$ cat config.mk
export PLATFORM = ihp-sg13g2
export DESIGN_NAME = mem_rr_arbiter
export DESIGN_NICKNAME = d
export VERILOG_FILES = /design/src/rtl/mem_arb_pkg.sv /design/src/rtl/rr_priority_picker.sv /design/src/rtl/mem_rr_arbiter.sv
export SDC_FILE = /design/constraint.sdc
export NUM_CORES = 1
export LEC_CHECK = 0
export BUFFER_PORTS_ARGS = -buffer_cell sg13g2_buf_2
export CORE_AREA = 30 30 283 286
export CTS_CLUSTER_SIZE = 6
export DETAILED_ROUTE_END_ITERATION = 10
export DIE_AREA = 0 0 313 316
export PLACE_DENSITY_LB_ADDON = 0.08
export SYNTH_ARGS = -nofsm -noshare
export SYNTH_HDL_FRONTEND = slang
export SYNTH_SLANG_ARGS = --single-unit
export TNS_END_PERCENT = 100
$ cat constraint.sdc
create_clock -name clk_i -period 1.6 [get_ports clk_i]
set_input_delay 0.08 -clock clk_i [delete_from_list [all_inputs] [get_ports clk_i]]
set_output_delay 0.08 -clock clk_i [all_outputs]
set_load 0.02 [all_outputs]
$ cat src/rtl/mem_arb_pkg.sv
// Shared types and defaults for the three-master memory arbiter.
// Master indices: 0 = instruction fetch, 1 = data, 2 = DMA.
package mem_arb_pkg;

    localparam int          NUM_MASTERS        = 3;
    localparam int unsigned DEF_TIMEOUT_CYCLES = 255;
    localparam logic [31:0] DEF_ERR_DATA       = 32'h0000_0000;

    typedef enum logic [1:0] {
        ST_IDLE   = 2'd0,
        ST_ACCESS = 2'd1,
        ST_RESP   = 2'd2
    } arb_state_e;

    // Next master index in the round-robin ring (0 -> 1 -> 2 -> 0).
    function automatic logic [1:0] rr_next(input logic [1:0] idx);
        logic [1:0] nxt;
        case (idx)
            2'd0:    nxt = 2'd1;
            2'd1:    nxt = 2'd2;
            default: nxt = 2'd0;
        endcase
        return nxt;
    endfunction

endpackage

$ cat src/rtl/rr_priority_picker.sv
// Combinational round-robin picker: searches last+1, last+2, last+0 (mod 3)
// and returns the first requesting master.
module rr_priority_picker
    import mem_arb_pkg::*;
(
    input  logic [NUM_MASTERS-1:0] i_req,
    input  logic [1:0]             i_last,
    output logic [1:0]             o_idx,
    output logic                   o_valid
);

    // Padded to four entries so a 2-bit index never falls outside the vector.
    logic [3:0] w_req4;
    assign w_req4 = {1'b0, i_req};

    always_comb begin
        logic [1:0] cand;
        o_idx   = 2'd0;
        o_valid = 1'b0;
        cand    = rr_next(i_last);
        for (int k = 0; k < NUM_MASTERS; k++) begin
            if (!o_valid && w_req4[cand]) begin
                o_idx   = cand;
                o_valid = 1'b1;
            end
            cand = rr_next(cand);
        end
    end

endmodule

$ cat src/rtl/mem_rr_arbiter.sv
// Round-robin arbiter giving three masters one-at-a-time access to a single
// memory port, with a per-access timeout that returns ERR_DATA and an error flag.
module mem_rr_arbiter
    import mem_arb_pkg::*;
#(
    parameter int unsigned TIMEOUT_CYCLES = DEF_TIMEOUT_CYCLES,
    parameter logic [31:0] ERR_DATA       = DEF_ERR_DATA
) (
    input  logic        clk_i,
    input  logic        rst_i,

    input  logic        m0_rd_i,
    input  logic        m0_wr_i,
    input  logic [31:0] m0_addr_i,
    input  logic [31:0] m0_data_i,
    output logic        m0_ready_o,
    output logic [31:0] m0_data_o,
    output logic        m0_err_o,

    input  logic        m1_rd_i,
    input  logic        m1_wr_i,
    input  logic [31:0] m1_addr_i,
    input  logic [31:0] m1_data_i,
    output logic        m1_ready_o,
    output logic [31:0] m1_data_o,
    output logic        m1_err_o,

    input  logic        m2_rd_i,
    input  logic        m2_wr_i,
    input  logic [31:0] m2_addr_i,
    input  logic [31:0] m2_data_i,
    output logic        m2_ready_o,
    output logic [31:0] m2_data_o,
    output logic        m2_err_o,

    input  logic        mem_ready_i,
    input  logic [31:0] mem_data_i,
    output logic        mem_rd_o,
    output logic        mem_wr_o,
    output logic [31:0] mem_addr_o,
    output logic [31:0] mem_data_o,

    output logic [1:0]  grant_o,
    output logic        busy_o
);

    localparam logic [7:0] TMO_LIM = 8'(TIMEOUT_CYCLES);

    arb_state_e r_state, w_state_nxt;

    logic [1:0]             r_grant;
    logic [1:0]             r_last_grant;
    logic [7:0]             r_cnt;
    logic                   r_mem_rd;
    logic                   r_mem_wr;
    logic [31:0]            r_mem_addr;
    logic [31:0]            r_mem_data;
    logic [NUM_MASTERS-1:0] r_ready;
    logic [NUM_MASTERS-1:0] r_err;
    logic [31:0]            r_mdata [NUM_MASTERS];

    logic [NUM_MASTERS-1:0] w_req_rd;
    logic [NUM_MASTERS-1:0] w_req_wr;
    logic [NUM_MASTERS-1:0] w_req;
    logic [31:0]            w_req_addr [NUM_MASTERS];
    logic [31:0]            w_req_data [NUM_MASTERS];
    logic [1:0]             w_pick_idx;
    logic                   w_pick_vld;
    logic                   w_sel_rd;
    logic                   w_sel_wr;
    logic [31:0]            w_sel_addr;
    logic [31:0]            w_sel_data;
    logic [7:0]             w_cnt_inc;
    logic                   w_timeout;
    logic                   w_done;
    logic                   w_tmo_err;
    logic [NUM_MASTERS-1:0] w_grant_oh;

    assign w_req_rd      = {m2_rd_i, m1_rd_i, m0_rd_i};
    assign w_req_wr      = {m2_wr_i, m1_wr_i, m0_wr_i};
    assign w_req         = w_req_rd | w_req_wr;
    assign w_req_addr[0] = m0_addr_i;
    assign w_req_addr[1] = m1_addr_i;
    assign w_req_addr[2] = m2_addr_i;
    assign w_req_data[0] = m0_data_i;
    assign w_req_data[1] = m1_data_i;
    assign w_req_data[2] = m2_data_i;

    rr_priority_picker u_picker (
        .i_req   (w_req),
        .i_last  (r_last_grant),
        .o_idx   (w_pick_idx),
        .o_valid (w_pick_vld)
    );

    always_comb begin
        w_sel_rd   = 1'b0;
        w_sel_wr   = 1'b0;
        w_sel_addr = '0;
        w_sel_data = '0;
        for (int m = 0; m < NUM_MASTERS; m++) begin
            if (w_pick_idx == 2'(m)) begin
                w_sel_rd   = w_req_rd[m];
                w_sel_wr   = w_req_wr[m];
                w_sel_addr = w_req_addr[m];
                w_sel_data = w_req_data[m];
            end
        end
    end

    // A memory completion on the timeout cycle wins: the access is a success.
    assign w_cnt_inc  = r_cnt + 8'd1;
    assign w_timeout  = (w_cnt_inc == TMO_LIM);
    assign w_done     = (r_state == ST_ACCESS) && (mem_ready_i || w_timeout);
    assign w_tmo_err  = !mem_ready_i && w_timeout;
    assign w_grant_oh = 3'b001 << r_grant;

    always_ff @(posedge clk_i) begin
        if (rst_i) r_state <= ST_IDLE;
        else       r_state <= w_state_nxt;
    end

    always_comb begin
        w_state_nxt = r_state;
        case (r_state)
            ST_IDLE:   if (w_pick_vld) w_state_nxt = ST_ACCESS;
            ST_ACCESS: if (w_done)     w_state_nxt = ST_RESP;
            ST_RESP:                   w_state_nxt = ST_IDLE;
            default:                   w_state_nxt = ST_IDLE;
        endcase
    end

    always_ff @(posedge clk_i) begin
        if (rst_i) begin
            r_grant      <= 2'd0;
            r_last_grant <= 2'd2;
            r_cnt        <= 8'd0;
            r_mem_rd     <= 1'b0;
            r_mem_wr     <= 1'b0;
            r_mem_addr   <= '0;
            r_mem_data   <= '0;
            r_ready      <= '0;
            r_err        <= '0;
            for (int m = 0; m < NUM_MASTERS; m++) r_mdata[m] <= '0;
        end else begin
            // The ready/err pulse lives exactly in the single RESP cycle.
            r_ready <= w_done ? w_grant_oh : '0;
            r_err   <= (w_done && w_tmo_err) ? w_grant_oh : '0;

            if (r_state == ST_IDLE && w_pick_vld) begin
                r_grant      <= w_pick_idx;
                r_last_grant <= w_pick_idx;
                r_cnt        <= 8'd0;
                r_mem_wr     <= w_sel_wr;
                r_mem_rd     <= w_sel_rd && !w_sel_wr;
                r_mem_addr   <= w_sel_addr;
                r_mem_data   <= w_sel_data;
            end

            if (r_state == ST_ACCESS) r_cnt <= w_cnt_inc;

            if (w_done) begin
                r_mem_rd <= 1'b0;
                r_mem_wr <= 1'b0;
                for (int m = 0; m < NUM_MASTERS; m++) begin
                    if (r_mem_rd && r_grant == 2'(m))
                        r_mdata[m] <= w_tmo_err ? ERR_DATA : mem_data_i;
                end
            end
        end
    end

    assign mem_rd_o   = r_mem_rd;
    assign mem_wr_o   = r_mem_wr;
    assign mem_addr_o = r_mem_addr;
    assign mem_data_o = r_mem_data;
    assign grant_o    = r_grant;
    assign busy_o     = (r_state != ST_IDLE);

    assign m0_ready_o = r_ready[0];
    assign m1_ready_o = r_ready[1];
    assign m2_ready_o = r_ready[2];
    assign m0_err_o   = r_err[0];
    assign m1_err_o   = r_err[1];
    assign m2_err_o   = r_err[2];
    assign m0_data_o  = r_mdata[0];
    assign m1_data_o  = r_mdata[1];
    assign m2_data_o  = r_mdata[2];

endmodule

$ cat ihp-sg13g2_excerpts/config.mk
# From ihp-sg13g2/config.mk (excerpt)
# A value set with ?= is a default, which the design's own settings replace.
export DONT_USE_CELLS += \
sg13g2_lgcp_1 \
sg13g2_sighold \
sg13g2_slgcp_1 \
sg13g2_dfrbp_2
export MIN_ROUTING_LAYER    ?= Metal2
export MAX_ROUTING_LAYER    ?= Metal5
$ cat ihp-sg13g2_excerpts/tech.lef
# From ihp-sg13g2/lef/sg13g2_tech.lef (excerpt)
LAYER Metal2
  TYPE ROUTING ;
  DIRECTION VERTICAL ;
  PITCH 0.48 ;
  WIDTH 0.20 ;
END Metal2
LAYER Metal3
  TYPE ROUTING ;
  DIRECTION HORIZONTAL ;
  PITCH 0.42 ;
  WIDTH 0.20 ;
END Metal3
LAYER Metal4
  TYPE ROUTING ;
  DIRECTION VERTICAL ;
  PITCH 0.48 ;
  WIDTH 0.20 ;
END Metal4
LAYER Metal5
  TYPE ROUTING ;
  DIRECTION HORIZONTAL ;
  PITCH 0.42 ;
  WIDTH 0.20 ;
END Metal5
# From ihp-sg13g2/lef/sg13g2_stdcell.lef (excerpt)
SITE CoreSite
  CLASS CORE ;
  SIZE 0.48 BY 3.78 ;
END CoreSite
$ cat ihp-sg13g2_excerpts/setRC.tcl
# From ihp-sg13g2/setRC.tcl (excerpt)
# Resistance in kohm and capacitance in pF, per um of wire. Final timing uses extracted values instead.
set_layer_rc -layer Metal2 -resistance 2.53519E-03 -capacitance 1.69121E-04
set_layer_rc -layer Metal3 -resistance 1.54329E-03 -capacitance 1.82832E-04
set_layer_rc -layer Metal4 -resistance 6.31424E-04 -capacitance 1.66454E-04
set_layer_rc -layer Metal5 -resistance 6.84051E-04 -capacitance 8.57431E-05
set_wire_rc -signal -resistance 2.07259E-03 -capacitance 1.73072E-04
set_wire_rc -clock -resistance 2.48603E-03 -capacitance 1.44812E-04
$ cat ihp-sg13g2_excerpts/cells.lib
/* Parts of the Liberty data used for synthesis and timing (excerpt, values as in the source).
   Cells: for some kinds of gate, the type with the most instances after synthesis (run 1). Some
   cells of the worst setup path after synthesis (run 1) are included. Some of that path's arcs have
   their delay table, in full. Of an arc's conditions, only those that set its delay on the path are
   kept. Everything else is left out. */
/* ihp-sg13g2/lib/sg13g2_stdcell_typ_1p20V_25C.lib */
library (sg13g2_stdcell_typ_1p20V_25C) {
  delay_model : table_lookup;
  capacitive_load_unit (1,pf);
  leakage_power_unit : "1pW";
  time_unit : "1ns";
  voltage_unit : "1V";
  nom_temperature : 25;
  nom_voltage : 1.2;
  operating_conditions (sg13g2_stdcell_typ_1p20V_25C) {
    process : 1;
    temperature : 25;
    voltage : 1.2;
  }
  lu_table_template (TIMING_DELAY_7x7ds1) {
    variable_1 : input_net_transition;
    variable_2 : total_output_net_capacitance;
  }
  cell (sg13g2_a21oi_1) {
    area : 9.072;
    cell_leakage_power : 114.477;
    pin (Y) {
      direction : "output";
      function : "!((A1*A2)+B1)";
    }
    pin (A1) {
      direction : "input";
      capacitance : 0.00301392;
    }
    pin (A2) {
      direction : "input";
      capacitance : 0.00304949;
    }
    pin (B1) {
      direction : "input";
      capacitance : 0.00287829;
    }
  }
  cell (sg13g2_dfrbpq_1) {
    area : 48.9888;
    cell_leakage_power : 510.516;
    pin (Q) {
      direction : "output";
      function : "IQ";
    }
    pin (CLK) {
      direction : "input";
      capacitance : 0.00276968;
    }
    pin (D) {
      direction : "input";
      capacitance : 0.00141962;
    }
    pin (RESET_B) {
      direction : "input";
      capacitance : 0.00508666;
    }
    ff (IQ,IQN) {
      clear : "RESET_B'";
      clocked_on : "CLK";
      next_state : "D";
    }
  }
  cell (sg13g2_mux2_1) {
    area : 18.144;
    cell_leakage_power : 246.339;
    pin (X) {
      direction : "output";
      function : "(!S*A0)+(S*A1)";
      timing () {
        related_pin : "S";
        timing_sense : negative_unate;
        timing_type : combinational;
        when : "(A0 * !A1)";
        cell_fall (TIMING_DELAY_7x7ds1) {
          index_1 ("0.0186, 0.0966, 0.174, 0.3294, 0.6408, 1.263, 2.5074");
          index_2 ("0.001, 0.0234, 0.039, 0.0648, 0.108, 0.18, 0.3");
          values ( \
            "0.138607, 0.204684, 0.240811, 0.299048, 0.395457, 0.555442, 0.821987", \
            "0.171992, 0.237997, 0.274246, 0.332492, 0.428918, 0.58914, 0.855724", \
            "0.193266, 0.259153, 0.295551, 0.353757, 0.450214, 0.610351, 0.876965", \
            "0.223782, 0.289763, 0.326061, 0.384371, 0.480781, 0.640974, 0.90745", \
            "0.268417, 0.334422, 0.370815, 0.429111, 0.525507, 0.685743, 0.952196", \
            "0.330238, 0.396961, 0.433315, 0.491585, 0.588106, 0.748273, 1.01484", \
            "0.412935, 0.481315, 0.517845, 0.576458, 0.672935, 0.833431, 1.0999" \
          );
        }
      }
    }
    pin (A0) {
      direction : "input";
      capacitance : 0.00278055;
    }
    pin (A1) {
      direction : "input";
      capacitance : 0.00288461;
    }
    pin (S) {
      direction : "input";
      capacitance : 0.00505031;
    }
  }
  cell (sg13g2_nor2b_1) {
    area : 9.072;
    cell_leakage_power : 130.258;
    pin (Y) {
      direction : "output";
      function : "!(A+!B_N)";
    }
    pin (A) {
      direction : "input";
      capacitance : 0.00292348;
    }
    pin (B_N) {
      direction : "input";
      capacitance : 0.00226593;
    }
  }
  cell (sg13g2_nor3_2) {
    area : 16.3296;
    pin (Y) {
      direction : "output";
      function : "!(A+B+C)";
      timing () {
        related_pin : "C";
        timing_sense : negative_unate;
        timing_type : combinational;
        cell_rise (TIMING_DELAY_7x7ds1) {
          index_1 ("0.0186, 0.0966, 0.174, 0.3294, 0.6408, 1.263, 2.5074");
          index_2 ("0.001, 0.0468, 0.078, 0.1296, 0.216, 0.36, 0.6");
          values ( \
            "0.0462979, 0.253526, 0.390759, 0.617562, 0.997037, 1.62928, 2.68308", \
            "0.0695274, 0.282839, 0.420789, 0.648393, 1.02916, 1.66096, 2.71514", \
            "0.0837911, 0.313448, 0.451341, 0.678827, 1.05892, 1.69223, 2.74592", \
            "0.103388, 0.372808, 0.514885, 0.74282, 1.1224, 1.75539, 2.80949", \
            "0.131708, 0.469908, 0.631673, 0.872589, 1.25616, 1.88833, 2.94145", \
            "0.171893, 0.606864, 0.806901, 1.08925, 1.50625, 2.1514, 3.20189", \
            "0.229713, 0.794729, 1.05377, 1.40776, 1.91268, 2.63493, 3.73142" \
          );
        }
      }
    }
    pin (A) {
      direction : "input";
      capacitance : 0.00575969;
    }
    pin (B) {
      direction : "input";
      capacitance : 0.0057518;
    }
    pin (C) {
      direction : "input";
      capacitance : 0.00557185;
    }
  }
  cell (sg13g2_o21ai_1) {
    area : 9.072;
    pin (Y) {
      direction : "output";
      function : "!((A1+A2)*B1)";
      timing () {
        related_pin : "A2";
        timing_sense : negative_unate;
        timing_type : combinational;
        cell_fall (TIMING_DELAY_7x7ds1) {
          index_1 ("0.0186, 0.0966, 0.174, 0.3294, 0.6408, 1.263, 2.5074");
          index_2 ("0.001, 0.0234, 0.039, 0.0648, 0.108, 0.18, 0.3");
          values ( \
            "0.0393224, 0.133673, 0.19786, 0.304057, 0.481726, 0.777599, 1.27088", \
            "0.0625656, 0.168741, 0.233757, 0.340186, 0.518086, 0.81456, 1.30742", \
            "0.0752713, 0.197652, 0.26575, 0.373535, 0.551716, 0.848064, 1.34173", \
            "0.0903018, 0.244209, 0.320506, 0.435625, 0.617644, 0.914489, 1.40805", \
            "0.105905, 0.314431, 0.408094, 0.540585, 0.739224, 1.04678, 1.54334", \
            "0.119384, 0.412472, 0.536391, 0.703169, 0.938571, 1.28172, 1.80436", \
            "0.127418, 0.532428, 0.707497, 0.935265, 1.23622, 1.65535, 2.25106" \
          );
        }
      }
    }
    pin (A1) {
      direction : "input";
      capacitance : 0.00337155;
    }
    pin (A2) {
      direction : "input";
      capacitance : 0.0033406;
    }
    pin (B1) {
      direction : "input";
      capacitance : 0.00320963;
    }
  }
}
==> Use of the excerpt's cells after synthesis (run 1) <==
{ "synth_cell_usage": {"columns": ["cell_type", "count", "total_area_um2"], "rows": [
  ["dfrbpq_1", 181, 8867.0],
  ["a21oi_1", 143, 1297.3],
  ["nor2b_1", 97, 880.0],
  ["mux2_1", 96, 1741.8],
  ["o21ai_1", 79, 716.7],
  ["nor3_2", 2, 32.7],
  ["types not in the excerpt (21)", 246, 2278.2],
  ["all cells", 844, 15813.7]
]} }

==> Worst setup path after synthesis (run 1), arc by arc <==
No wires, ideal clock.
{ "synth_path_start": {"path_type": "register -> register", "launch_clock_arrival_ns": 0.0000} }
{ "synth_path_arcs": {"columns": ["cell_type", "pins", "edges", "input_slew_ns", "fanout", "load_cap_pF", "arc_delay_ns"], "rows": [
  ["dfrbpq_1", "CLK->Q", "rise->rise", 0.0000, 5, 0.0158, 0.1904],
  ["nand3_1", "B->Y", "rise->fall", 0.0740, 2, 0.0088, 0.1211],
  ["nor3_2", "B->Y", "fall->rise", 0.1040, 4, 0.0132, 0.1465],
  ["o21ai_1", "A2->Y", "rise->fall", 0.1281, 3, 0.0171, 0.1488],
  ["nor3_2", "C->Y", "fall->rise", 0.1167, 5, 0.0363, 0.2410],
  ["buf_8", "A->X", "rise->rise", 0.2630, 10, 0.0510, 0.1597],
  ["mux2_1", "S->X", "rise->fall", 0.0485, 1, 0.0014, 0.1527]
]} }
{ "synth_path_end": {"t_arrival_ns": 1.1601, "t_required_ns": 1.4782, "setup_slack_ns": 0.3181} }

==> impl.org, run 1 <==
** Pwr
- Leakage power total :: 2550 nW
- Maximum ir drop on the vdd rail :: 10.8 mV
- Power Density :: 479 mW/mm2
- After layout, the design draws a total of 0.0127 W.

** Global route
- Leftover overflow at the end of global routing :: 0
- Global routing used 7.66% of the available tracks across all layers.
- Entering global routing, the biggest net connects 17 pins.
- Wire length of the first global-routing pass :: 82.4 mm
- Number of antenna violations at the first check in global routing :: 0
- Vias in the first global route :: 10,300

** Die
- The initialized floorplan defines 67 standard-cell rows.
- Die W :: 313 um
- The die is 316 um tall.
- Tap insertion was completed with 0 tapcells.
- After floorplanning, the core was sized to cover 0.0639 mm2.
- Die area :: 0.0989 mm2
- During I/O placement, the number of pins put on the boundary was 404.
- Once the floorplan was initialized, standard cells occupied 24.7% of the core.

** Synth
- Among all cell types in the netlist, the one instantiated most often is sg13g2_dfrbpq_1.
- In the synthesized netlist, the cells that appear most often are sg13g2_dfrbpq_1 (181), sg13g2_a21oi_1 (143), sg13g2_nor2b_1 (97).
- sg13g2_dfrbpq_1 takes more of the synthesized area than any other cell.
- Post-synth design cell area :: 0.0158 mm2
- Summing the areas of all and, or, nand and nor instances in the mapped netlist gives 11.2% of the synthesized area.
- Synthesis produced a netlist whose cell count is 844.
- Counting flops and latches in the post-synthesis netlist gives 181.
- Summing the sequential cell areas from Yosys gives 56.1% of the chip area.
- Sorting the synthesized cells by area gives the leading types as sg13g2_dfrbpq_1 (56%), sg13g2_mux2_1 (11%), sg13g2_a21oi_1 (8.2%).
- Number of distinct library cells after synthesis :: 27
- In the synthesized netlist the dominant register cell turns out to be sg13g2_dfrbpq_1.
- Summing the areas of all xor and xnor instances in the mapped netlist gives 0.184% of the synthesized area.
- Synthesized area per cell :: 18.7 um2
- Post-synthesis compound-gate area fraction :: 17.3%
- Combinational family with the most area after synthesis :: compound AO/OA/AOI/OAI gates
- Yosys Warn Count :: 1
- Area share of the leading cell type in the synthesized netlist :: 56.1%
- Measured against the total synthesized area, the mux share comes to 11.0%.

** Drt
- For this block, the via count after detailed routing is 9,276.
- Average detailed-routed wire length per instance :: 33.5 um
- The first detailed-routing pass ran for 4 iterations.
- Vias per cell :: 5.28
- In the routed design, unresolved DRC markers number 0.
- Number of DRC markers after the initial detailed-route iteration :: 392
- The detail route stage leaves a number of antenna-violating nets equal to 0.
- Routed Wire Length :: 58.8 mm

** Placed design
- Port bufs :: 403
- Placed Instances :: 1,471
- Pre-CTS setup slack :: 114 ps
- The congestion estimate from routability-driven global placement came to 0.632.
- The HPWL after detailed placement is 44.7 mm.

** Run status
- Result of the run :: complete, but fails checks
- Failing checks :: fanout limit

** Timing
- Sum of negative setup slack :: 0 ps
- Of the available clock period, the critical path in the final layout requires 95.5%.
- Number of endpoints with negative hold slack in the final report :: 0
- Number of setup violations in the final report :: 0
- Transition time at the pin with the least slew margin :: 348 ps
- Post-route worst setup slack :: 71.3 ps
- The number of pins with negative max-slew slack in the final report is 0.
- Derived from the worst setup path, the maximum achievable clock frequency is 654 MHz.
- The worst pin sits at a relative slew slack of 86.1%.
- The number of max-fanout violations in the final report is 1.
- The clock arrives with 5.94 ps of skew.
- Clock period minus final worst setup slack :: 1530 ps

** Worst setup path
- Data arrival, critical path :: 1790 ps
- The worst setup path is of the in -> reg kind.
- Worst EP required :: 1860 ps
- The worst setup path is captured at a register.
- CP Max Fanout :: 7
- CP startpoint kind :: primary input

** CTS
- Clock latency on the worst-skew pair, taken at its later pin, is 380 ps.
- CTS built an H-tree with a depth of 5.
- The clock passes through at most 3 buffers.
- Number of clock buffers inserted by TritonCTS :: 49
- Buffer cell driving the clock tree root :: sg13g2_buf_8
- After clock tree synthesis, the clock-pin slew on the worst setup and hold paths is 30 ps.
- The tree built by TritonCTS fans out to 181 sinks.
- CTS tree :: done

** Cells and area
- Signed area change from the synthesized netlist to the final layout :: 68.0%
- The net count of the finished layout is 1,980.
- # fillers :: 3,890
- Count of antenna diodes in the layout :: 0
- Layout cell share with drive strength beyond 1 :: 28.6%
- Cells fill 41.6% of the core in the end.
- The finished layout holds 1,756 standard cells, fillers aside.

** Run
- Number of max-cap violations :: 0

** Hold path
- The min-delay analysis places its worst path in the category in -> reg.
-- state kept, by name, indices dropped and copies added (netlist names) --
signal	cells
r_err	3
r_last_grant	1
mem_addr_o	32
r_mdata	96
mem_data_o	32
r_ready	3
mem_rd_o	1
grant_o	2
r_cnt	8
mem_wr_o	1
r_state	2
-- layer usage --
| metal | share of wire [%] | routed length [um] | GRT usage, % | up-vias |
|---|---|---|---|---|
| Metal5 | 0.078 | 46 | 0 | - |
| Metal4 | 1.9 | 1090 | 0.0522 | 4 |
| Metal1 | - | - | - | 4773 |
| Metal3 | 54 | 31600 | 14.8 | 177 |
| Metal2 | 44 | 26000 | 15.8 | 4322 |
-- cell families after synthesis --
logic type | Yosys count
AO/OA/AOI/OAI | 288
AND/OR/NAND/NOR | 195
flip-flops | 181
multiplexers | 96
buffers and inverters | 81
XOR/XNOR | 2
other | 1
-- worst max-delay path: stages --
cell                  delay [ps]
sg13g2_dlygate4sd3_1         370
sg13g2_buf_2                 100
sg13g2_or2_1                 150
sg13g2_nor3_1                170
sg13g2_or2_2                 250
sg13g2_buf_8                 130
sg13g2_a22oi_1                70
sg13g2_a21oi_1                80
sg13g2_dlygate4sd3_1         370
-- through the flow --
step	instance area [um2]	hold WS [ps]
after detailed placement	21300	290
after global placement	21300	287
after CTS	26500	2.62
after global routing	26600	8.21
final	26600	32.2
after floorplan	17100	219
-- cell type report --
cell class                 count  area (um2)  share of cell area (%)
sequential                   181        8870                    33.4
timing repair buffer         749        8520                    32.1
multi-input combinational    581        6290                    23.7
clock buffer                  49        1500                    5.66
tie                          181        1310                    4.94
clock inverter                11        59.9                   0.225
inverter                       4        21.8                  0.0819
-- report_power, final --
group / switching (W) / internal (W) / total, W
Combinational: 0.000902 / 0.000845 / 0.00175
Clock: 0.00150 / 0.00299 / 0.00449
Sequential: 0.0000856 / 0.00641 / 0.00649
Total: 0.00249 / 0.0102 / 0.0127
-- placed cells by master (no fill, tap or decap), drive strengths merged --
cell         count
nand3            4
tiehi          181
nand2            8
nor4             1
dlygate4sd3    222
nand4            5
and4             2
dfrbpq         181
inv             15
buf            576
a21oi          143
nand2b           4
a22oi           65
a21o             1
nor2            23
or2              6
and2            34
mux2            96
xnor2            1
o21ai           79
xor2             1
nand3b           3
nor3             8
nor2b           97
-- path summary, 6_finish.rpt --
check                start        endpoint  slack (ps)  cells past startpoint
min reg2reg       r_cnt[4]        r_cnt[4]         320                      2
min          mem_data_i[1]  r_mdata[0][33]          30                      3
max reg2reg     grant_o[0]  mem_data_o[13]          80                      7
max                m2_wr_i  mem_data_o[13]          70                      9
-- timing repair --
item	in CTS	in global routing
hold buffers	222	0
resized for setup	0	6
setup buffers	0	3
endpoints found under the hold margin	155	0
setup endpoints to repair	0	15
Power figures use the tool's default switching activity.
==> inputs of run 2 (changes only) <==
--- a/config.mk
+++ b/config.mk
@@ -11,6 +11,7 @@
 export DETAILED_ROUTE_END_ITERATION = 10
 export DIE_AREA = 0 0 313 316
 export PLACE_DENSITY_LB_ADDON = 0.08
+export REMOVE_ABC_BUFFERS = 1
 export SYNTH_ARGS = -nofsm -noshare
 export SYNTH_HDL_FRONTEND = slang
 export SYNTH_SLANG_ARGS = --single-unit
==> constraint.sdc (replaced) <==
create_clock -name clk_i -period 1.5 [get_ports clk_i]
set_input_delay 0.075 -clock clk_i [delete_from_list [all_inputs] [get_ports clk_i]]
set_output_delay 0.075 -clock clk_i [all_outputs]
set_load 0.02 [all_outputs]
==> impl.org, run 2 (synthesized netlist as in run 1, its figures left out) <==
** Run status
- Result of the run :: complete, but fails checks
- Failing checks :: fanout limit

** Drt
- Via total after detailed routing :: 9,433 (+1.7%)
- Routed Wire Length :: 59.1 mm (+0.60%)
- The initial detailed-routing violation count was 450 (+15%).
- Vias per cell :: 5.31 (+0.49%)
- Average detailed-routed wire length per instance :: 33.3 um (-0.59%)
- The first-pass iteration count of the detailed router was 5 (+1).
- Drc violations :: 0 (unchanged)
- The number of nets with antenna violations after detailed routing is 0 (unchanged).

** Die
- Starting density of the core :: 24.7% (unchanged)
- The tapcell count was 0 (unchanged).
- The die outline height came to 316 um (unchanged).
- The die area was 0.0989 mm2 (unchanged).
- Placeable core region :: 0.0639 mm2 (unchanged)
- The row count was 67 (unchanged).
- The die boundary width came to 313 um (unchanged).
- Num ports :: 404 (unchanged)

** Worst setup path
- The biggest fanout along the worst timing path came to 6 (-1).
- The critical path is of the reg -> reg type.
- The worst setup path is captured at a register.
- Data arrival, critical path :: 1700 ps (-90 ps)
- The worst register-to-register path ends at mem_data_o[4].
- Register-to-Register Setup Slack :: 40 ps (-40 ps)
- The depth of the worst register-to-register path is 8 (+1).
- CP startpoint kind :: register
- In this run the worst setup path begins at grant_o[0].
- Worst EP required :: 1750 ps (-110 ps)
- Capture point of the critical path :: mem_data_o[4]
- R2R Path Start :: grant_o[0]

** Timing
- Setup repair after global routing could not meet its margin everywhere.
- Max_slew headroom :: 77.7% (-8.4 points)
- The transition time at the pin with the least slew margin is 558 ps (+211 ps).
- Number of endpoints with negative hold slack in the final report :: 0 (unchanged)
- The final-layout setup total negative slack came to 0 ps (unchanged).
- Pins over their fanout limit :: 1 (unchanged)
- Clock period minus final worst setup slack :: 1460 ps
- The number of pins with negative max-slew slack in the final report is 0 (unchanged).
- The final critical path takes up 97.2% of the cycle.
- The final hold slack is 23.7 ps (-8.50 ps).
- Derived from the worst setup path, the maximum achievable clock frequency is 686 MHz.
- Maximum clock skew at final layout :: 5.75 ps (-0.189 ps)
- Post-route worst setup slack :: 41.5 ps (-29.8 ps)
- Number of setup violations in the final report :: 0 (unchanged)

** Pwr
- The part of the power in combinational logic was 14.0% (+0.3 points).
- The power density relative to cell area is 509 mW/mm2 (+6.3%).
- Leakage power total :: 2540 nW (-0.61%)
- The net switching power of the design was 0.00270 W (+8.3%).
- Maximum ir drop on the vdd rail :: 10.2 mV (-4.8%)
- Part of the total power dissipated in the clock network :: 35.3% (about the same)
- The switching portion of total power was 19.7% (+0.17 points).
- The sequential power share was 50.7% (-0.3 points).
- The internal cell power is 0.0110 W (+7.1%).

** Cells and area
- Signed area change from the synthesized netlist to the final layout :: 69.6%
- Ranked by flip-flop count, first place goes to r_mdata.
- Final net count :: 2,001 (+1.1%)
- The number of flip-flops in the largest register is 96 (unchanged).
- The post-route non-filler standard cell count was 1,777 (+1.2%).
- The number of inserted diodes is 0 (unchanged).
- Layout cell share with drive strength beyond 1 :: 28.6% (+0.056 points)
- The library cells used most frequently in the layout, excluding fill and tap cells, are sg13g2_buf_2 (428), sg13g2_dlygate4sd3_1 (226), sg13g2_dfrbpq_1 (181), sg13g2_tiehi (181), sg13g2_a21oi_1 (143).
- Commonest non-fill, non-tap cell in the layout :: sg13g2_buf_2
- Final core occ :: 42.0% (+0.40 points)

** Hold path
- Worst hold stages :: 3 (unchanged)
- The tightest min-delay check is of the in -> reg type.

** CTS
- Clock H-tree levels :: 5 (unchanged)
- CTS placed an instance of sg13g2_buf_8 at the clock tree root.
- The number of buffers on the longest clock path was 3 (unchanged).
- The clock insertion delay at the later pin of the skew report was 370 ps (about the same).
- Clk sink count :: 181 (unchanged)
- CTS tree :: done
- Number of clock buffers inserted by TritonCTS :: 49 (unchanged)
- The post-CTS clock slew at the launch and capture registers of the worst setup and hold paths is 30 ps (about the same).

** Global route
- Maximum number of pins on one net before global-route repair :: 17 (unchanged)
- The first-pass GRT wire length came to 82.4 mm (about the same).
- The total track usage was 7.64% (-0.012 points).
- The number of global-route vias before repair came to 10,400 (+0.28%).
- The number of antenna violations at the first check in global routing is 0 (unchanged).
- Leftover overflow at the end of global routing :: 0 (unchanged)

** Placed design
- The final weighted congestion of routability-driven global placement was 0.623 (-1.5%).
- Final HPWL DP :: 45.3 mm (+1.4%)
- The number of instances in the placed design came to 1,490 (+1.3%).
- The number of port buffers is 403 (unchanged).
- Pre-CTS setup slack :: 107 ps (-6.84 ps)

** Run
- The count of maximum capacitance violations is 0 (unchanged).
## run 2: cell count changes in the layout (fill, tap and decap cells not counted), sizes merged
cell,change
buf,+17
dlygate4sd3,+4
## run 2: how the worst min path moves through the flow
stage | endpoint | start
after CTS | mem_data_o[26] | m0_data_i[26]
after global placement | mem_data_o[21] | m2_data_i[21]
after global routing | mem_data_o[26] | m1_data_i[26]
after detailed placement | mem_addr_o[12] | m2_addr_i[12]
after floorplan | grant_o[0] | rst_i
final | mem_data_o[26] | m1_data_i[26]
## run 2: power by group through the flow
stage / Sequential (W) / Combinational [W] / Clock, W
global route: 0.00694 / 0.00207 / 0.00518
CTS: 0.00692 / 0.00188 / 0.00495
floorplan: 0.00709 / 0.000527 / 0
detailed placement: 0.00699 / 0.00149 / 0
global placement: 0.00698 / 0.00150 / 0
finish: 0.00692 / 0.00191 / 0.00483
## run 2: per-stage QoR
step	power (W)	area [um2]
detailed placement	0.00847	21600
global route	0.0142	26800
CTS	0.0138	26800
global placement	0.00848	21600
floorplan	0.00762	16500
finish	0.0137	26800
## run 2: area by class of cell
type,count,area [um2]
fill,3882,37100
sequential,181,8870
timing repair buffer,770,8790
multi-input combinational,581,6280
clock buffer,49,1500
tie,181,1310
clock inverter,11,59.9
inverter,4,21.8
## run 2: metal layers
metal,share of wire [%],vias up,GRT usage [%],wire length (um)
Metal5,0.34,-,0.0690,200
Metal1,-,4829,-,-
Metal3,55,210,15.1,32300
Metal4,2.4,8,0.157,1390
Metal2,43,4386,15.2,25200
## run 2: what timing repair did
| item | CTS | global route |
|---|---|---|
| endpoints found under the hold margin | 159 | 2 |
| resized for setup | 0 | 5 |
| setup buffers | 0 | 1 |
| endpoints found under the setup margin | 0 | 9 |
| hold buffers | 225 | 2 |
## run 2: critical path: stages, from the launching register on
cell and delay (ps):
sg13g2_dfrbpq_1 210, sg13g2_buf_2 120, sg13g2_or2_1 110, sg13g2_a21oi_1 100, sg13g2_buf_8 110, sg13g2_buf_1 110
sg13g2_a22oi_1 90, sg13g2_dlygate4sd3_1 390, sg13g2_a21oi_1 90
==> inputs of run 3 (changes only) <==
--- a/config.mk
+++ b/config.mk
@@ -5,7 +5,7 @@
 export SDC_FILE = /design/constraint.sdc
 export NUM_CORES = 1
 export LEC_CHECK = 0
-export BUFFER_PORTS_ARGS = -buffer_cell sg13g2_buf_2
+export BUFFER_PORTS_ARGS = -buffer_cell sg13g2_buf_4
 export CORE_AREA = 30 30 283 286
 export CTS_CLUSTER_SIZE = 6
 export DETAILED_ROUTE_END_ITERATION = 10
==> impl.org, run 3 (synthesized netlist as in run 1, its figures left out) <==
** Global route
- Vias in the first global route :: 10,500 (+1.0%)
- Maximum number of pins on one net before global-route repair :: 17 (unchanged)
- The overflow left after global routing was 0 (unchanged).
- GRT Resource Usage Total :: 7.72% (+0.074 points)
- Wire length of the first global-routing pass :: 83.1 mm (+0.87%)
- Number of antenna violations at the first check in global routing :: 0 (unchanged)

** Die
- The tapcell count was 0 (unchanged).
- The die outline height came to 316 um (unchanged).
- Die area :: 0.0989 mm2 (unchanged)
- Num ports :: 404 (unchanged)
- Die W :: 313 um (unchanged)
- The row count is 67 (unchanged).
- Placeable core region :: 0.0639 mm2 (unchanged)
- Starting density of the core :: 24.7% (unchanged)

** Pwr
- Leakage power total :: 2480 nW (-2.4%)
- Part of the total power dissipated in the clock network :: 34.7% (-0.6 points)
- The worst-case vdd ir drop is 6.59 mV (-36%).
- Fraction of power spent switching nets :: 19.4% (-0.31 points)
- The net switching power of the design was 0.00269 W (-0.11%).
- Power Density :: 479 mW/mm2 (-5.9%)
- Cell internal power dissipation :: 0.0112 W (+1.9%)
- The part of the power in combinational logic came to 15.3% (+1.3 points).
- The sequential power share was 50.0% (-0.7 points).

** Cells and area
- Max reg flops :: 96 (unchanged)
- # fillers :: 3,687 (-5.0%)
- Top register by number of flip-flops :: r_mdata
- Final core occ :: 45.2% (+3.3 points)
- Commonest non-fill, non-tap cell in the layout :: sg13g2_buf_4
- Signed area change from the synthesized netlist to the final layout :: 82.9%
- The library cells used most frequently in the layout, excluding fill and tap cells, are sg13g2_buf_4 (413), sg13g2_dlygate4sd3_1 (223), sg13g2_tiehi (181), sg13g2_dfrbpq_1 (180), sg13g2_a21oi_1 (142).
- Count of antenna diodes in the layout :: 0 (unchanged)
- Layout cell share with drive strength beyond 1 :: 28.7% (+0.10 points)
- Final net count :: 1,998 (-0.15%)

** Timing
- Final worst hold slack :: 34.1 ps (+10.4 ps)
- Maximum achievable frequency :: 681 MHz (-0.74%)
- Setup repair after global routing left no endpoint under its margin.
- The shortest clock period the worst path allows after layout is 1470 ps (+10.9 ps).
- Final period utilization :: 98.0% (+0.73 points)
- Max_slew headroom :: 84.3% (+6.6 points)
- The number of pins with negative max-slew slack in the final report came to 0 (unchanged).
- The maximum clock skew at final layout came to 6.30 ps (+0.546 ps).
- Sum of negative setup slack :: 0 ps (unchanged)
- The transition time at the pin with the least slew margin is 393 ps (-166 ps).
- The number of setup violations in the final report came to 0 (unchanged).
- Pins over their fanout limit :: 1 (unchanged)
- Number of endpoints with negative hold slack in the final report :: 0 (unchanged)

** Drt
- The first-pass iteration count of the detailed router was 6 (+1).
- Routed Wire Length :: 58.5 mm (-1.0%)
- Via total after detailed routing :: 9,103 (-3.5%)
- Drc violations :: 0 (unchanged)
- The initial detailed-routing violation count is 317 (-30%).
- Antenna Violating Nets Remaining :: 0 (unchanged)
- The average via count per standard cell came to 5.13 (-3.3%).
- The average wire per cell in the routed design was 33.0 um (-0.88%).

** Worst setup path
- R2R Path Start :: r_last_grant[1]
- The largest individual stage delay along the critical path comes from the cell sg13g2_dlygate4sd3_1.
- The depth of the worst register-to-register path came to 9 (+1).
- CP Max Fanout :: 8 (+2)
- Walking the worst path, the cells encountered are dlygate4sd3_1 -> buf_4 -> or2_1 -> o21ai_1 -> or2_1 -> buf_8 -> buf_8 -> buf_2 -> a22oi_1 -> a21oi_1 -> dlygate4sd3_1.
- The cell family contributing the most delay on the critical path is buffers and inverters.
- The critical path starts at m2_wr_i.
- Largest stage delay, worst path :: 380 ps (about the same)
- Data arrival, critical path :: 1720 ps (+20 ps)
- The slack of the worst reg-to-reg path is 70 ps (+30 ps).
- The logic depth of the worst setup path including buffers was 11 (+3).
- Type of element capturing the critical path :: register
- Capture point of the critical path :: mem_data_o[2]
- The total buffers and inverters traversed by the critical path was 6 (+2).
- In this run the critical register-to-register path is captured at mem_data_o[2].
- The setup path with the least slack is of type in -> reg.
- Worst EP required :: 1760 ps (about the same)
- CP startpoint kind :: primary input

** Run status
- Result of the run :: complete, but fails checks
- The final reports fail on fanout limit.

** CTS
- The number of buffers on the longest clock path was 3 (unchanged).
- Clock tree synthesis selected as its root buffer the cell sg13g2_buf_8.
- Clk sink count :: 181 (unchanged)
- Clock-pin transition on the worst setup and hold timing paths :: 30 ps (about the same)
- The number of buffers inserted during clock tree synthesis came to 49 (unchanged).
- The maximum level of the CTS H-tree is 5 (unchanged).
- Clock insertion delay at the later pin of the skew report :: 370 ps (about the same)
- TritonCTS built the clock tree.

** Placed design
- The detailed-placement wirelength estimate is 46.3 mm (+2.2%).
- Port bufs :: 403 (unchanged)
- The final weighted congestion of routability-driven global placement came to 0.625 (+0.37%).

** Run
- The count of maximum capacitance violations came to 0 (unchanged).

** Hold path
- The worst hold path belongs to the class in -> reg.
-- run 3: final cells by class --
class                           count  area [um2]  share of cell area, %
Timing Repair Buffer              767       10900                   37.5
Inverter                            4        21.8                 0.0753
Multi-Input combinational cell    581        6300                   21.8
Clock inverter                     11        59.9                  0.207
Clock buffer                       49        1500                   5.20
Tie cell                          181        1310                   4.54
Sequential cell                   181        8870                   30.7
-- run 3: metal layers --
metal	vias up	GRT usage, %	wire (um)
Metal1	4809	-	-
Metal5	-	0.135	288
Metal3	103	15.3	32300
Metal4	6	0.0870	631
Metal2	4185	15.3	25300
-- run 3: stage by stage --
stage	worst slack (ps)	power (W)	std cells	area, um2
after floorplan	-980	0.00762	947	16500
after global placement	116	0.00870	1485	23600
after detailed placement	110	0.00870	1486	23600
after CTS	17.5	0.0140	1769	28800
after global routing	4.60	0.0144	1774	28900
final	30.6	0.0139	1774	28900
-- run 3: worst reg2reg max path, stage delays in order (launching register included) --
cell	delay, ps
sg13g2_dfrbpq_1	220
sg13g2_o21ai_1	60
sg13g2_o21ai_1	80
sg13g2_or2_1	130
sg13g2_buf_8	90
sg13g2_buf_8	80
sg13g2_buf_2	80
sg13g2_a22oi_1	100
sg13g2_a21oi_1	80
sg13g2_dlygate4sd3_1	380
-- run 3: what timing repair did --
| action | 4_1_cts | 5_1_grt |
|---|---|---|
| setup buffers | 0 | 5 |
| hold buffers | 223 | 0 |
| gates resized for setup | 0 | 8 |
| endpoints found under the hold margin | 161 | 0 |
| setup endpoints to repair | 0 | 13 |
-- run 3: worst min-delay path by stage --
stage | start | endpoint | slack, ps | cells after the start
finish | m0_data_i[26] | mem_data_o[26] | 30 | 3
global route | mem_data_i[22] | r_mdata[0][86] | 10 | 3
CTS | m1_data_i[4] | mem_data_o[4] | 3 | 3
detailed placement | m2_addr_i[14] | mem_addr_o[14] | 280 | 3
global placement | m2_addr_i[3] | mem_addr_o[3] | 280 | 3
floorplan | rst_i | grant_o[0] | 130 | 1
-- run 3: power by group through the flow --
stage	combinational, W	sequential [W]	clock, W
4_1_cts	0.00210	0.00694	0.00496
3_5_place_dp	0.00170	0.00700	0
5_1_grt	0.00228	0.00695	0.00515
2_1_floorplan	0.000527	0.00709	0
3_3_place_gp	0.00171	0.00699	0
6_report	0.00212	0.00694	0.00481
